<file path="src/rtl/keypad_pkg.sv">
// Shared types and helpers for the 4x4 keypad scan driver.
package keypad_pkg;

  localparam int unsigned ROWS = 4;
  localparam int unsigned COLS = 4;

  typedef enum logic [1:0] {
    SCAN    = 2'd0,
    CONFIRM = 2'd1,
    HELD    = 2'd2
  } kp_state_t;

  // Column index of a one-hot return; 0 for anything not one-hot.
  function automatic logic [1:0] onehot_to_idx(input logic [3:0] v);
    logic [1:0] idx;
    case (v)
      4'b0001: idx = 2'd0;
      4'b0010: idx = 2'd1;
      4'b0100: idx = 2'd2;
      4'b1000: idx = 2'd3;
      default: idx = 2'd0;
    endcase
    return idx;
  endfunction

  // True when exactly one bit is set.
  function automatic logic is_onehot(input logic [3:0] v);
    return (v != 4'd0) && ((v & (v - 4'd1)) == 4'd0);
  endfunction

endpackage

</file>
<file path="src/rtl/sync2.sv">
// Two-flop synchronizer for asynchronous inputs, parameterized width.
module sync2 #(
  parameter int unsigned WIDTH = 1
) (
  input  logic             clk,
  input  logic             n_reset,
  input  logic [WIDTH-1:0] d,
  output logic [WIDTH-1:0] q
);

  logic [WIDTH-1:0] meta_q;
  logic [WIDTH-1:0] sync_q;

  // Two back-to-back flops to settle metastability.
  always_ff @(posedge clk or negedge n_reset) begin
    if (!n_reset) begin
      meta_q <= '0;
      sync_q <= '0;
    end else begin
      meta_q <= d;
      sync_q <= meta_q;
    end
  end

  assign q = sync_q;

endmodule

</file>
<file path="src/rtl/keypad_scanner.sv">
// 4x4 keypad row scanner: rotates a one-hot row drive, freezes on a
// one-hot column return, debounces press and release, and emits one
// encoded key event per accepted press.
module keypad_scanner
  import keypad_pkg::*;
#(
  parameter int unsigned SCAN_DIV = 27000,
  parameter int unsigned DEBOUNCE = 270000
) (
  input  logic       clk,
  input  logic       n_reset,
  input  logic [3:0] columnas,
  output logic [3:0] filas,
  output logic [3:0] key_code,
  output logic       key_valid,
  output logic       key_held
);

  localparam int unsigned DIV_W = $clog2(SCAN_DIV);
  localparam int unsigned DEB_W = $clog2(DEBOUNCE);
  localparam logic [DIV_W-1:0] DIV_LAST = DIV_W'(SCAN_DIV - 1);
  localparam logic [DEB_W-1:0] DEB_LAST = DEB_W'(DEBOUNCE - 1);

  logic [3:0]       cs;
  kp_state_t        state_q, state_d;
  logic [DIV_W-1:0] div_q, div_d;
  logic [DEB_W-1:0] deb_q, deb_d;
  logic [1:0]       row_q, row_d;
  logic [1:0]       col_q, col_d;
  logic [3:0]       filas_q, filas_d;
  logic [3:0]       pat_q, pat_d;
  logic [3:0]       code_q, code_d;
  logic             valid_q, valid_d;
  logic             held_q, held_d;

  logic div_done, deb_done, cs_match, cs_zero;

  sync2 #(
    .WIDTH(4)
  ) u_sync (
    .clk    (clk),
    .n_reset(n_reset),
    .d      (columnas),
    .q      (cs)
  );

  assign div_done = (div_q == DIV_LAST);
  assign deb_done = (deb_q == DEB_LAST);
  assign cs_match = (cs == pat_q);
  assign cs_zero  = (cs == 4'd0);

  // State register.
  always_ff @(posedge clk or negedge n_reset) begin
    if (!n_reset) state_q <= SCAN;
    else          state_q <= state_d;
  end

  // Next-state decode.
  always_comb begin
    state_d = state_q;
    unique case (state_q)
      SCAN:    if (div_done && is_onehot(cs)) state_d = CONFIRM;
      CONFIRM: begin
        if (!cs_match)    state_d = SCAN;
        else if (deb_done) state_d = HELD;
      end
      HELD:    if (cs_zero && deb_done) state_d = SCAN;
      default: state_d = SCAN;
    endcase
  end

  // Counters, row drive and key outputs for the next cycle.
  always_comb begin
    div_d   = div_q;
    deb_d   = deb_q;
    row_d   = row_q;
    col_d   = col_q;
    filas_d = filas_q;
    pat_d   = pat_q;
    code_d  = code_q;
    valid_d = 1'b0;
    held_d  = held_q;
    unique case (state_q)
      SCAN: begin
        if (div_done) begin
          div_d = '0;
          if (is_onehot(cs)) begin
            // Row stays put so the confirm phase sees the same key.
            col_d = onehot_to_idx(cs);
            pat_d = cs;
            deb_d = '0;
          end else begin
            row_d   = row_q + 2'd1;
            filas_d = {filas_q[2:0], filas_q[3]};
          end
        end else begin
          div_d = div_q + DIV_W'(1);
        end
      end
      CONFIRM: begin
        if (!cs_match) begin
          div_d = '0;
        end else if (deb_done) begin
          code_d  = {row_q, col_q};
          valid_d = 1'b1;
          held_d  = 1'b1;
          deb_d   = '0;
        end else begin
          deb_d = deb_q + DEB_W'(1);
        end
      end
      HELD: begin
        // Any activity, including a second key, restarts the release count.
        if (!cs_zero) begin
          deb_d = '0;
        end else if (deb_done) begin
          held_d  = 1'b0;
          row_d   = row_q + 2'd1;
          filas_d = {filas_q[2:0], filas_q[3]};
          div_d   = '0;
          deb_d   = '0;
        end else begin
          deb_d = deb_q + DEB_W'(1);
        end
      end
      default: ;
    endcase
  end

  // Datapath registers.
  always_ff @(posedge clk or negedge n_reset) begin
    if (!n_reset) begin
      div_q   <= '0;
      deb_q   <= '0;
      row_q   <= 2'd0;
      col_q   <= 2'd0;
      filas_q <= 4'b0001;
      pat_q   <= 4'd0;
      code_q  <= 4'h0;
      valid_q <= 1'b0;
      held_q  <= 1'b0;
    end else begin
      div_q   <= div_d;
      deb_q   <= deb_d;
      row_q   <= row_d;
      col_q   <= col_d;
      filas_q <= filas_d;
      pat_q   <= pat_d;
      code_q  <= code_d;
      valid_q <= valid_d;
      held_q  <= held_d;
    end
  end

  assign filas     = filas_q;
  assign key_code  = code_q;
  assign key_valid = valid_q;
  assign key_held  = held_q;

endmodule

</file>
<file path="config.mk">
export PLATFORM = ihp-sg13g2
export DESIGN_NAME = keypad_scanner
export DESIGN_NICKNAME = d
export VERILOG_FILES = /design/src/rtl/keypad_pkg.sv /design/src/rtl/sync2.sv /design/src/rtl/keypad_scanner.sv
export SDC_FILE = /design/constraint.sdc
export NUM_CORES = 1
export LEC_CHECK = 0
export ABC_AREA = 1
export BUFFER_PORTS_ARGS = -buffer_cell sg13g2_buf_2
export CORE_MARGIN = 17
export CORE_UTILIZATION = 45
export CTS_BUF_LIST = sg13g2_buf_8
export CTS_CLUSTER_DIAMETER = 80
export DETAILED_ROUTE_END_ITERATION = 12
export HOLD_SLACK_MARGIN = 0.02
export PLACE_DENSITY = 0.63
export SLEW_MARGIN = 20
export SYNTH_ARGS = -nofsm -noshare
export SYNTH_HDL_FRONTEND = slang
export SYNTH_HIERARCHICAL = 1
export SYNTH_SLANG_ARGS = --single-unit
</file>
<file path="constraint.sdc">
create_clock -name clk -period 1.4 [get_ports clk]
set_clock_uncertainty 0.1 [all_clocks]
set_input_delay 0.14 -clock clk [delete_from_list [all_inputs] [get_ports clk]]
set_output_delay 0.14 -clock clk [all_outputs]
set_load 0.02 [all_outputs]
</file>
<file path="ihp-sg13g2_excerpts/config.mk">
# Some lines of ihp-sg13g2/config.mk
# The design's config.mk overrides what is set with ?=.
export DONT_USE_CELLS += \
sg13g2_lgcp_1 \
sg13g2_sighold \
sg13g2_slgcp_1 \
sg13g2_dfrbp_2
export IO_PLACER_V ?= Metal2
export IO_PLACER_H ?= Metal3
export MIN_ROUTING_LAYER    ?= Metal2
export MAX_ROUTING_LAYER    ?= Metal5
</file>
<file path="ihp-sg13g2_excerpts/tech.lef">
# Some lines of ihp-sg13g2/lef/sg13g2_tech.lef
LAYER Metal1
  TYPE ROUTING ;
  DIRECTION HORIZONTAL ;
  PITCH 0.42 ;
  WIDTH 0.16 ;
END Metal1
LAYER Metal2
  TYPE ROUTING ;
  DIRECTION VERTICAL ;
  PITCH 0.48 ;
  WIDTH 0.20 ;
END Metal2
LAYER Metal3
  TYPE ROUTING ;
  DIRECTION HORIZONTAL ;
  PITCH 0.42 ;
  WIDTH 0.20 ;
END Metal3
LAYER Metal4
  TYPE ROUTING ;
  DIRECTION VERTICAL ;
  PITCH 0.48 ;
  WIDTH 0.20 ;
END Metal4
LAYER Metal5
  TYPE ROUTING ;
  DIRECTION HORIZONTAL ;
  PITCH 0.42 ;
  WIDTH 0.20 ;
END Metal5
# Some lines of ihp-sg13g2/lef/sg13g2_stdcell.lef
SITE CoreSite
  CLASS CORE ;
  SIZE 0.48 BY 3.78 ;
END CoreSite
</file>
<file path="ihp-sg13g2_excerpts/setRC.tcl">
# Some lines of ihp-sg13g2/setRC.tcl
# Resistance in kohm and capacitance in pF, per um of wire. Final timing uses extracted values instead.
set_layer_rc -layer Metal2 -resistance 2.53519E-03 -capacitance 1.69121E-04
set_layer_rc -layer Metal3 -resistance 1.54329E-03 -capacitance 1.82832E-04
set_layer_rc -layer Metal4 -resistance 6.31424E-04 -capacitance 1.66454E-04
set_layer_rc -layer Metal5 -resistance 6.84051E-04 -capacitance 8.57431E-05
set_wire_rc -signal -resistance 2.07259E-03 -capacitance 1.73072E-04
set_wire_rc -clock -resistance 2.48603E-03 -capacitance 1.44812E-04
</file>
<file path="ihp-sg13g2_excerpts/cells.lib">
/* Parts of the Liberty data used for synthesis and timing (excerpt, values as in the source). It
   holds, for a selection of cell families, the type with the most instances after synthesis (run
   1). Some cells of the worst setup path after synthesis (run 1) are included. Some of that path's
   arcs have their delay table, in full. Further tables are examples, with their first few index
   points only. Other cells, attributes and tables are omitted. */
/* ihp-sg13g2/lib/sg13g2_stdcell_typ_1p20V_25C.lib */
library (sg13g2_stdcell_typ_1p20V_25C) {
  delay_model : table_lookup;
  capacitive_load_unit (1,pf);
  leakage_power_unit : "1pW";
  time_unit : "1ns";
  voltage_unit : "1V";
  nom_temperature : 25;
  nom_voltage : 1.2;
  operating_conditions (sg13g2_stdcell_typ_1p20V_25C) {
    process : 1;
    temperature : 25;
    voltage : 1.2;
  }
  power_lut_template (POWER_7x7ds1) {
    variable_1 : input_transition_time;
    variable_2 : total_output_net_capacitance;
  }
  lu_table_template (TIMING_DELAY_7x7ds1) {
    variable_1 : input_net_transition;
    variable_2 : total_output_net_capacitance;
  }
  power_lut_template (passive_POWER_7x1ds1) {
    variable_1 : input_transition_time;
  }
  cell (sg13g2_buf_4) {
    area : 14.5152;
    pin (X) {
      direction : "output";
      function : "A";
      timing () {
        related_pin : "A";
        timing_sense : positive_unate;
        timing_type : combinational;
        cell_fall (TIMING_DELAY_7x7ds1) {
          index_1 ("0.0186, 0.0966, 0.174, 0.3294, 0.6408, 1.263, 2.5074");
          index_2 ("0.001, 0.0936, 0.156, 0.2592, 0.432, 0.72, 1.2");
          values ( \
            "0.0624446, 0.126646, 0.162059, 0.219971, 0.3164, 0.47678, 0.744084", \
            "0.0998451, 0.165055, 0.200625, 0.258456, 0.354944, 0.515315, 0.782426", \
            "0.124525, 0.191821, 0.227359, 0.285247, 0.381483, 0.541902, 0.809068", \
            "0.159644, 0.231784, 0.267445, 0.325087, 0.421314, 0.581694, 0.848629", \
            "0.206049, 0.287523, 0.324136, 0.381138, 0.476863, 0.636349, 0.903047", \
            "0.260422, 0.356317, 0.393672, 0.451581, 0.546171, 0.704788, 0.970741", \
            "0.316414, 0.433542, 0.476436, 0.536923, 0.632485, 0.792146, 1.05667" \
          );
        }
      }
    }
    pin (A) {
      direction : "input";
      capacitance : 0.00370215;
    }
  }
  cell (sg13g2_dfrbpq_1) {
    area : 48.9888;
    cell_leakage_power : 510.516;
    pin (Q) {
      direction : "output";
      function : "IQ";
    }
    pin (CLK) {
      direction : "input";
      capacitance : 0.00276968;
      internal_power () {
        rise_power (passive_POWER_7x1ds1) {
          index_1 ("0.0186, 0.0966");
          values ( \
            "0.0110468, 0.0106605" \
          );
        }
      }
    }
    pin (D) {
      direction : "input";
      capacitance : 0.00141962;
    }
    pin (RESET_B) {
      direction : "input";
      capacitance : 0.00508666;
    }
    ff (IQ,IQN) {
      clear : "RESET_B'";
      clocked_on : "CLK";
      next_state : "D";
    }
  }
  cell (sg13g2_inv_1) {
    area : 5.4432;
    cell_leakage_power : 63.0032;
    pin (Y) {
      direction : "output";
      function : "!(A)";
      timing () {
        related_pin : "A";
        timing_sense : negative_unate;
        timing_type : combinational;
        cell_fall (TIMING_DELAY_7x7ds1) {
          index_1 ("0.0186, 0.0966, 0.174, 0.3294, 0.6408, 1.263, 2.5074");
          index_2 ("0.001, 0.0234, 0.039, 0.0648, 0.108, 0.18, 0.3");
          values ( \
            "0.0198838, 0.0721482, 0.106608, 0.163526, 0.258838, 0.417664, 0.68239", \
            "0.0396842, 0.11785, 0.155482, 0.21366, 0.309006, 0.467732, 0.732414", \
            "0.0504068, 0.151895, 0.196172, 0.259858, 0.357974, 0.517016, 0.781368", \
            "0.0639681, 0.20284, 0.259958, 0.33725, 0.447722, 0.613551, 0.87889", \
            "0.0825663, 0.278092, 0.355484, 0.457674, 0.59548, 0.788178, 1.07181", \
            "0.10692, 0.382434, 0.493138, 0.633677, 0.820791, 1.06594, 1.40599", \
            "0.138582, 0.518518, 0.678865, 0.883179, 1.1421, 1.4823, 1.92415" \
          );
        }
      }
      internal_power () {
        related_pin : "A";
        rise_power (POWER_7x7ds1) {
          index_1 ("0.0186, 0.0966");
          index_2 ("0.001, 0.0234, 0.039");
          values ( \
            "0.00151837, 0.00195253, 0.00194656", \
            "0.00151792, 0.00171085, 0.00178751" \
          );
        }
      }
    }
    pin (A) {
      direction : "input";
      capacitance : 0.00286745;
    }
  }
  cell (sg13g2_nand2_1) {
    area : 7.2576;
    cell_leakage_power : 81.2456;
    pin (Y) {
      direction : "output";
      function : "!(A*B)";
    }
    pin (A) {
      direction : "input";
      capacitance : 0.00288593;
    }
    pin (B) {
      direction : "input";
      capacitance : 0.00297812;
    }
  }
  cell (sg13g2_nor2_1) {
    area : 7.2576;
    cell_leakage_power : 82.9235;
    pin (Y) {
      direction : "output";
      function : "!(A+B)";
    }
    pin (A) {
      direction : "input";
      capacitance : 0.00304068;
    }
    pin (B) {
      direction : "input";
      capacitance : 0.00291906;
    }
  }
}
</file>
# The excerpt's cells in the synthesized netlist (run 1)
synth_cells_by_type:
  columns: ["cell", "n", "area_um2"]
  rows:
  - ["dfrbpq_1", 62, 3037.3]
  - ["inv_1", 56, 304.8]
  - ["nor2_1", 39, 283.0]
  - ["nand2_1", 38, 275.8]
  - ["buf_4", 1, 14.5]
  - ["other types (24)", 146, 1531.4]
  - ["all cells", 342, 5446.8]

# Slew, load and delay along the worst setup path after synthesis (run 1)
# OpenSTA, ideal clock, no wires.
synth_path_start:
  kind: "register -> register"
  launch_clk_at_ns: 0.0000
synth_path_arcs:
  columns: ["cell", "arc", "edges", "input_transition_ns", "load_cap_pF", "arc_delay_ns"]
  rows:
  - ["dfrbpq_1", "CLK->Q", "rise->rise", 0.0000, 0.0149, 0.1877]
  - ["nand2_2", "A->Y", "rise->fall", 0.0705, 0.0141, 0.0744]
  - ["nor2_2", "B->Y", "fall->rise", 0.0616, 0.0091, 0.0696]
  - ["inv_1", "A->Y", "rise->fall", 0.0621, 0.0088, 0.0543]
  - ["nor4_2", "A->Y", "fall->rise", 0.0411, 0.0088, 0.1655]
  - ["nand2_1", "A->Y", "rise->fall", 0.1425, 0.0055, 0.0859]
  - ["nand2_2", "A->Y", "fall->rise", 0.0647, 0.0115, 0.0499]
  - ["nand2_2", "A->Y", "rise->fall", 0.0521, 0.0260, 0.0964]
  - ["buf_4", "A->X", "fall->fall", 0.0912, 0.0314, 0.1186]
  - ["nor2b_1", "A->Y", "fall->rise", 0.0405, 0.0087, 0.0885]
  - ["nor2_1", "B->Y", "rise->fall", 0.0927, 0.0028, 0.0483]
  - ["nor3_1", "C->Y", "fall->rise", 0.0309, 0.0014, 0.0626]
synth_capture:
  arrival_ns: 1.1017
  required_time_ns: 1.1692
  setup_slack_ns: 0.0676

==> flow_summary.yaml, run 1 <==
clock_network:
  clk_pin_slew_ps: 30
  cts_buffer_depth: 2
  cts.root.buffer_cell: "buf_8"
  clock_sinks: 62
  cts_tree: "done"
  htreeDepth: 4
  cts_buffers: 17
  clkLatencyLatePin_ps: 220
die:
  start_util_pct: 47.0
  die_x_um: 144
  coreArea_um2: 11600
  floorplan.rows: 28
  ioPinCount: 16
  nWellTaps: 0
  die_h_um: 144
  die_area_um2: 20700
sta:
  min_period_over_period_pct: 101
  grt_setup_unrepaired: "true"
  layout_min_cycle_time_ps: 1410
  hold_viol: 0
  slew_headroom_pct: 91.5
  report.final.slew_viol_count: 0
  max_clock_freq_mhz: 707
  hold_ws_ps: 74.4
  setup_viol: 8
  setup_ws_ps: -14.5
  drv_fanout: 1
  worst_pin_slew_ps: 213
run:
  maxCapViolations: 0
cells_and_area:
  insertedDiodeCount: 0
  drive_gt1_share_pct: 29.5
  area_growth_pct: 33.3
  fin_area_um2: 7260
  fillers: 595
  final_cells: 488
  layout.nets: 494
drt:
  drt_iter0_drc: 150
  post-route-drc-count: 0
  detail-route-antenna-nets: 0
  vias: 2726
  wirelength_mm: 9.65
  drt-wirelength-per-cell_um: 19.8
  dr.pass1.iters: 4
  vias_per_cell: 5.59
critical_path:
  path_cells: "nand2_2, nor2_2, nand2_2, nor2_2, nand3_1, nand2_2, nand2_2, buf_1, nor2_2, buf_2, nor3_1"
  critPathKind: "reg -> reg"
  cpMaxStageDelayCell: "dfrbpq_1"
  rr_worst_depth: 11
  crit_family: "simple AND/OR/NAND/NOR gates"
  path_depth: 11
  cp_common_cell: "nand2_2"
  crit_buf_inv: 2
  cp.required_ps: 1400
  cp.arrival_ps: 1420
  critPathCaptureType: "flip-flop"
  slowest_delay_ps: 210
  start_kind: "flip-flop"
  path_max_fanout: 7
power_and_ir_drop:
  total_power_mw: 3.83
  leakage_nw: 314
  ir_drop_v: 0.00443
  p_per_area_nw_per_um2: 527
logic_synthesis:
  syn-mean-instance-area_um2: 15.9
  synthesis.nets: 348
  seq_area_frac_synth_pct: 55.8
  ys_types: 29
  synthCells: 342
  yosysWarnings: 4
  synth_seq_cells: 62
  netlist_area_um2: 5450
  synth_ff_type: "dfrbpq_1"
place:
  dp_hpwl_mm: 6.88
  dp_slack_ps: -44.2
  placed_cells: 437
  gp_congestion: 0.469
  post_dp_cell_area_um2: 6210
  port_buffers: 15
global_route:
  grt_pass1_vias: 2656
  grt_pass1_wl_mm: 15.1
  grt_max_degree: 17
  grt.overflow.total: 0
  grt_usage_pct: 6.37
  antenna_found_initial: 0
run_status:
  status: "complete, but fails checks"
  violations: "fanout limit, setup timing"
min_path:
  worst_hold_path_type: "in -> async"
power by group:
| group | internal (mW) | total, mW | switching (mW) |
|---|---|---|---|
| combinational | 0.0247 | 0.0614 | 0.0367 |
| clock | 0.884 | 1.37 | 0.487 |
| sequential | 2.39 | 2.40 | 0.00479 |
sequential cells by signal, indices dropped and copies added, names as in the netlist, 4 cells and up:
register and cells:
deb_q 19, div_q 15, filas 4, key_code 4, pat_q 4, u_sync/meta_q 4, u_sync/q 4
cells in the mapped netlist, drive strengths merged (5+ instances only):
master  number  share of area, %
xnor2        6               1.6
dfrbpq      62                56
inv         57               5.7
a21oi       20               3.4
nand4        9               1.8
nor2b        8               1.5
o21ai       20               3.3
nor2        45               6.4
nand2       44               6.3
nor3        33               5.9
mux2         5               1.7
nand3       15               2.5
path summary, 6_finish.rpt:
check | startpoint | endpoint | slack [ps]
worst max-delay path | deb_q[18] | div_q[13] | -10
worst min-delay path | n_reset | div_q[3] | 70
worst max register to register | deb_q[18] | div_q[13] | -10
worst min register to register | u_sync/meta_q[3] | u_sync/q[3] | 90
max in group asynchronous | n_reset | state_q[0] | 760
min in group clk | u_sync/meta_q[3] | u_sync/q[3] | 90
per-stage QoR:
step	setup TNS (ps)	util [%]
after global placement	-115	53.6
after detailed placement	-210	53.6
after floorplan	0	-
final	-66.0	62.7
after CTS	-18.8	58.9
after global routing	-3100	62.7
cell type report:
type / count / area [um^2] / share of cell area [%]
Multi-Input combinational cell: 221 / 2340 / 32.3
Inverter: 57 / 341 / 4.70
Clock inverter: 2 / 10.9 / 0.150
Clock buffer: 17 / 401 / 5.52
Timing Repair Buffer: 129 / 1120 / 15.4
Sequential cell: 62 / 3050 / 41.9
repair_timing:
item,CTS,global route
hold endpoints to repair,4,0
setup buffers,4,28
pin swaps,8,32
hold buffers,4,0
setup endpoints to repair,17,49
gates resized for setup,18,70
cells in the final DEF, fill, tap and decap left out, types with 3 or more instances in the layout:
master          n
buf_1          90
dfrbpq_1       57
inv_1          44
buf_2          28
nand2_1        26
nor2_1         23
nor2_2         22
buf_8          22
nor3_2         21
o21ai_1        20
nand2_2        18
nand3_1        15
a21oi_1        15
inv_2          14
nor3_1         12
nand4_1         9
xnor2_1         6
a21oi_2         5
mux2_1          5
dfrbpq_2        5
nor2b_2         4
nor2b_1         4
dlygate4sd3_1   4
a21o_1          3
layer usage:
layer / vias to the layer above / wire (um) / GRT usage, % / share of wire [%]
Metal5: - / 0 / 0 / 0
Metal2: 1196 / 5320 / 16.2 / 55
Metal1: 1467 / - / - / -
Metal3: 63 / 4000 / 10.1 / 41
Metal4: 0 / 320 / 0 / 3.3
kinds of logic (layout without fill, tap and decap cells):
group           after synthesis  after routing  share of synthesized area (%)
simple gates                164            164                           26.6
compound gates               45             45                           7.99
xor+xnor                      7              7                           1.87
mux                           5              5                           1.67
flops                        62             62                           55.8
buf+inv                      59            205                           6.13
(Power assumes the default switching activity.)
==> run 2, diff against run 1 <==
==> constraint.sdc (replaced) <==
create_clock -name clk -period 1.4 [get_ports clk]
set_clock_uncertainty 0.1 [all_clocks]
set_input_delay 0.07 -clock clk [delete_from_list [all_inputs] [get_ports clk]]
set_output_delay 0.07 -clock clk [all_outputs]
set_load 0.02 [all_outputs]
==> run 2 against run 1 <==
Effect of this change: the flow still finishes with violations (fanout limit, setup timing); final cell count rose by 0.20%; global-route usage increased by 0.13 points; clock-buffer cell count unchanged; combinational power fell by 0.8%; critical path depth is 1 higher; final area increased by 0.97%; wire length grew 5.0%; via count up 2.2%; core utilization grew 0.61 points; first-iteration DRC count rose by 13%; non-clock buffer count up 1; largest cell class unchanged.
==> flow_summary.yaml, run 2 (synthesized netlist as in run 1, its figures left out) <==
global_route:
  grt_max_degree: 17
  grt.overflow.total: 0
  grt_pass1_vias: 2717
  grt_usage_pct: 6.50
  antenna_found_initial: 0
  grt_pass1_wl_mm: 15.5
place:
  dp_hpwl_mm: 6.94
  gp_congestion: 0.468
  port_buffers: 15
clock_network:
  cts_buffer_depth: 2
  cts_tree: "done"
  cts_buffers: 17
  clock_sinks: 62
  clk_pin_slew_ps: 30
  cts.root.buffer_cell: "buf_8"
  htreeDepth: 4
  clkLatencyLatePin_ps: 220
cells_and_area:
  insertedDiodeCount: 0
  max_flop_register: "deb_q"
  largest_reg_flops: 19
  most-common-layout-cells: "88 x buf_1, 50 x dfrbpq_1, 46 x inv_1"
  area_growth_pct: 34.6
  reg_top3: "deb_q (19), div_q (15)"
  final_common_cell: "buf_1"
  layout.nets: 495
  drive_gt1_share_pct: 31.1
drt:
  vias: 2785
  vias_per_cell: 5.70
  post-route-drc-count: 0
  wirelength_mm: 10.1
  drt-wirelength-per-cell_um: 20.7
  detail-route-antenna-nets: 0
  drt_iter0_drc: 170
  dr.pass1.iters: 4
power_and_ir_drop:
  netSwitchingFraction_pct: 13.9
  clockPowerShare_pct: 35.9
  ir_drop_v: 0.00422
  p_per_area_nw_per_um2: 523
  power_frac_comb_pct: 1.6
  switchingPower_mw: 0.534
  power_frac_seq_pct: 62.5
  total_power_mw: 3.84
  internal_power_mw: 3.30
  leakage_nw: 308
critical_path:
  cp.required_ps: 1410
  r2r_setup_slack_ps: -30
  crit_start: "div_q[4]"
  critPathKind: "reg -> reg"
  r2r-start: "div_q[4]"
  path_max_fanout: 8
  r2r_end: "deb_q[13]"
  cp.arrival_ps: 1440
  rr_worst_depth: 12
  critPathCaptureType: "flip-flop"
  start_kind: "flip-flop"
die:
  floorplan.rows: 28
  die_area_um2: 20700
  coreArea_um2: 11600
  die_h_um: 144
  die_x_um: 144
  ioPinCount: 16
  start_util_pct: 47.0
  nWellTaps: 0
sta:
  layout_min_cycle_time_ps: 1430
  max_clock_freq_mhz: 701
  setup_tns_ps: -116
  grt_setup_unrepaired: "true"
  drv_fanout: 1
  slew_headroom_pct: 91.1
  report.final.slew_viol_count: 0
  setup_viol: 11
  min_period_over_period_pct: 102
  worst_pin_slew_ps: 224
  hold_viol: 0
  setup_ws_ps: -25.5
run_status:
  violations: "fanout limit, setup timing"
  status: "complete, but fails checks"
min_path:
  min_from: "u_sync/meta_q[3]"
  min_to: "u_sync/q[3]"
  worst_hold_path_type: "reg -> reg"
  worstHoldPathCells: 0
run:
  maxCapViolations: 0
-- run 2: final cells by class --
class                   count  area, um^2
fillers                   613        4250
flip-flops and latches     62        3060
multi-input cells         221        2360
repair buffers            130        1160
clock buffers              17         401
inverters                  57         348
clock inverters             2        10.9
-- run 2: stage by stage --
step / hold slack, ps / utilization (%) / cells / area (um^2) / setup slack (ps)
after floorplan: 2.23 / - / 342 / 5450 / 67.6
after global placement: 61.0 / 53.5 / 437 / 6200 / -32.6
after detailed placement: 61.0 / 53.5 / 437 / 6200 / -57.5
after CTS: 89.9 / 59.0 / 469 / 6830 / -22.7
after global routing: 98.5 / 63.3 / 489 / 7330 / -145
final: 92.0 / 63.3 / 489 / 7330 / -25.5
-- run 2: repair_timing --
action | in CTS | in global routing
endpoints found under the setup margin | 21 | 48
hold endpoints to repair | 7 | 0
pin swaps | 10 | 32
gates resized for setup | 16 | 85
setup buffers | 8 | 21
hold buffers | 5 | 0
gates cloned | 0 | 0
-- run 2: worst max-delay path by stage --
stage                end  slack, ps
4_1_cts        deb_q[11]        -20
3_3_place_gp    filas[1]        -30
5_1_grt         deb_q[8]       -140
6_report       deb_q[13]        -30
3_5_place_dp   deb_q[11]        -60
2_1_floorplan  deb_q[12]         70
-- run 2: metal layers --
| layer | wire (um) | up-vias | global-route usage (%) |
|---|---|---|---|
| Metal1 | - | 1475 | - |
| Metal2 | 5640 | 1246 | 16.1 |
| Metal3 | 4190 | 64 | 10.5 |
| Metal4 | 296 | 0 | 0.0220 |
| Metal5 | 0 | - | 0 |
-- run 2: worst max-delay path, stage by stage (launching register included) --
cell,delay [ps]
dfrbpq_2,190
nand2_2,50
inv_2,40
nand3_1,100
nor4_2,210
nand2_1,100
nand2_2,50
nand2_2,90
buf_8,110
buf_8,80
nor2_2,70
nand2_2,60
and3_1,80
-- run 2: power groups by stage --
stage                     Clock, mW  Combinational, mW  Sequential, mW
final                          1.38             0.0609            2.40
after global routing           1.48             0.0691            2.40
after CTS                      1.40             0.0592            2.40
after detailed placement          0             0.0503            2.41
after global placement            0             0.0504            2.41
after floorplan                   0             0.0115            2.42
==> run 3, diff against run 2 <==
ABC_AREA = unset   (was 1)
==> run 3 against run 2 <==
Effect of this change: the flow still finishes with violations (fanout limit, setup timing); critical path type unchanged; wire length is 10% higher; sequential power hardly changed; power is 2.0% higher; final area is 6.3% higher; setup slack worse by 33 ps; sequential share of layout area is 2.6 points lower; non-clock buffer count is 8 higher; combinational power is 19% higher; flip-flop and latch count stayed put; highest routed layer unchanged; synthesized cell count is 1.8% higher; clock-buffer cell count stayed put.
==> flow_summary.yaml, run 3 <==
place:
  placed_cells: 442
  gp_congestion: 0.446
  port_buffers: 15
  dp_hpwl_mm: 7.79
logic_synthesis:
  synthCells: 348
  syn-mean-instance-area_um2: 17.1
  synthDominantCellAreaShare_pct: 51.1
  netlist_area_um2: 5940
  yosys.area_share.xor_xnor_pct: 3.67
  synth_commonest_cells: "62 x dfrbpq_1, 33 x nand3_1, 26 x nand2_1, 26 x nor2_1, 25 x nor3_1"
  synth_top_area_cell: "dfrbpq_1"
  yosysWarnings: 4
  yosysMostFrequentCell: "dfrbpq_1"
  synth_comb_area_leader: "simple AND/OR/NAND/NOR gates"
  synth_seq_cells: 62
  synth_compound_area_share_pct: 11.2
  ys_types: 35
  synthSimpleGateAreaFrac_pct: 26.3
  synth_ff_type: "dfrbpq_1"
  synth_area_leaders: "dfrbpq_1 51%, nand3_1 5.0%, mux2_1 4.0%, a21o_1 3.8%, nor3_1 3.8%"
  synthesis.nets: 354
  synth.area.mux_share_pct: 3.97
  seq_area_frac_synth_pct: 51.1
die:
  ioPinCount: 16
  die_x_um: 149
  floorplan.rows: 29
  coreArea_um2: 12500
  nWellTaps: 0
  die_h_um: 149
  start_util_pct: 47.4
  die_area_um2: 22200
drt:
  drt_iter0_drc: 303
  wirelength_mm: 11.2
  dr.pass1.iters: 4
  vias_per_cell: 6.00
  vias: 3000
  drt-wirelength-per-cell_um: 22.3
  detail-route-antenna-nets: 0
  post-route-drc-count: 0
critical_path:
  critPathCaptureType: "flip-flop"
  slowest_delay_ps: 190
  cpMaxStageDelayCell: "dfrbpq_2"
  cp.arrival_ps: 1460
  start_kind: "flip-flop"
  cp.required_ps: 1400
  crit_family: "simple AND/OR/NAND/NOR gates"
  path_max_fanout: 3
  crit_buf_inv: 4
  cp_common_cell: "buf_1"
  path_cells: "and4_1, nand3_1, nor3_2, buf_2, buf_1, nand2b_2, buf_1, buf_1, nor2_1, nand3b_1"
  critPathKind: "reg -> reg"
cells_and_area:
  insertedDiodeCount: 0
  final_common_cell: "buf_1"
  fillers: 651
  layout.nets: 496
  reg_top3: "deb_q (19), div_q (15)"
  multi_input_area_um2: 2870
  area_growth_pct: 31.2
  most-common-layout-cells: "78 x buf_1, 54 x dfrbpq_1, 37 x buf_2"
  final_core_util_pct: 62.3
  drive_gt1_share_pct: 23.8
  final_cells: 500
  max_flop_register: "deb_q"
  regArea_um2: 3050
  largest_reg_flops: 19
global_route:
  antenna_found_initial: 0
  grt_usage_pct: 6.93
  grt.overflow.total: 0
  grt_pass1_vias: 3084
  grt_max_degree: 17
  grt_pass1_wl_mm: 17.9
run_status:
  violations: "fanout limit, setup timing"
  status: "complete, but fails checks"
clock_network:
  clk_pin_slew_ps: 30
  cts_buffer_depth: 2
  cts_buffers: 17
  htreeDepth: 4
  clkLatencyLatePin_ps: 230
  cts.root.buffer_cell: "buf_8"
  clock_sinks: 62
  cts_tree: "done"
sta:
  max_clock_freq_mhz: 685
  setup_ws_ps: -58.8
  hold_ws_ps: 93.4
  hold_viol: 0
  worst_pin_slew_ps: 353
  drv_fanout: 1
  layout_min_cycle_time_ps: 1460
  report.final.slew_viol_count: 0
  min_period_over_period_pct: 104
  setup_viol: 7
  slew_headroom_pct: 85.9
  grt_setup_unrepaired: "true"
  setup_tns_ps: -115
power_and_ir_drop:
  power_frac_comb_pct: 1.9
  power_frac_seq_pct: 61.3
  p_per_area_nw_per_um2: 502
  clockPowerShare_pct: 36.9
  netSwitchingFraction_pct: 14.8
  ir_drop_v: 0.00475
  switchingPower_mw: 0.579
  internal_power_mw: 3.33
  leakage_nw: 341
min_path:
  worst_hold_path_type: "reg -> reg"
run:
  maxCapViolations: 0
## run 3: changes by cell type after synthesis, moves of 7 or more
cell | previous run | this run
nor4_1 | 1 | 8
mux2_1 | 5 | 13
nand3_1 | 15 | 33
nor2_1 | 39 | 26
xor2_1 | 1 | 11
buf_2 | 0 | 7
a21o_1 | 3 | 18
inv_1 | 56 | 13
nand2_1 | 38 | 26
## run 3: layer usage
layer / wire length (um) / vias up / GRT usage [%]
Metal1: - / 1589 / -
Metal2: 6220 / 1337 / 17.7
Metal3: 4680 / 74 / 10.8
Metal4: 258 / 0 / 0
Metal5: 0 / - / 0
## run 3: cell type report
| type | instances | share of cell area [%] |
|---|---|---|
| clock buffer | 17 | 5.14 |
| timing repair buffer | 138 | 17.1 |
| inverter | 13 | 0.931 |
| multi-input combinational | 258 | 36.8 |
| clock inverter | 12 | 0.838 |
| sequential | 62 | 39.1 |
## run 3: cells by family after synthesis
group                     count (synthesis)
xor gates and xnor gates                 15
and+or+nand+nor                         166
DFF                                      62
muxes                                    13
buffers and inverters                    28
AOI/OAI and AO/OA                        64
## run 3: through the flow
step	cell area, um^2	setup slack (ps)	power, mW
5_1_grt	7800	-118	4.03
6_report	7800	-58.8	3.91
3_5_place_dp	6760	-53.0	2.48
2_1_floorplan	5970	-26.5	2.43
4_1_cts	7430	-26.8	3.94
3_3_place_gp	6760	-27.6	2.47
## run 3: worst register-to-register path, stage delays in order, from the launching register on
cell and delay, ps:
dfrbpq_2 190, and4_1 190, nand3_1 150, nor3_2 150
buf_2 130, buf_1 70, nand2b_2 90, buf_1 80
buf_1 70, nor2_1 30, nand3b_1 90
## run 3: worst paths after layout
check / from / to / slack [ps] / cells past startpoint
min in group asynchronous: n_reset / deb_q[15] / 340 / 2
setup / recovery: deb_q[11] / deb_q[18] / -60 / 10
max in group asynchronous: n_reset / u_sync/q[0] / 430 / 4
hold / removal: u_sync/meta_q[3] / u_sync/q[3] / 90 / 0
hold reg to reg: u_sync/meta_q[3] / u_sync/q[3] / 90 / 0
setup reg to reg: deb_q[11] / deb_q[18] / -60 / 10
## run 3: repair_timing
action                     4_1_cts  5_1_grt
hold endpoints to repair         8        0
resized for setup               15       45
setup endpoints to repair       31       46
hold buffers                     5        0
setup buffers                    5       20
pin swaps                        4       31
## run 3: power by group through the flow
stage | combinational [mW] | clock [mW] | sequential (mW)
2_1_floorplan | 0.0130 | 0 | 2.42
3_3_place_gp | 0.0593 | 0 | 2.42
3_5_place_dp | 0.0604 | 0 | 2.42
4_1_cts | 0.0710 | 1.47 | 2.40
5_1_grt | 0.0802 | 1.55 | 2.40
6_report | 0.0726 | 1.44 | 2.40
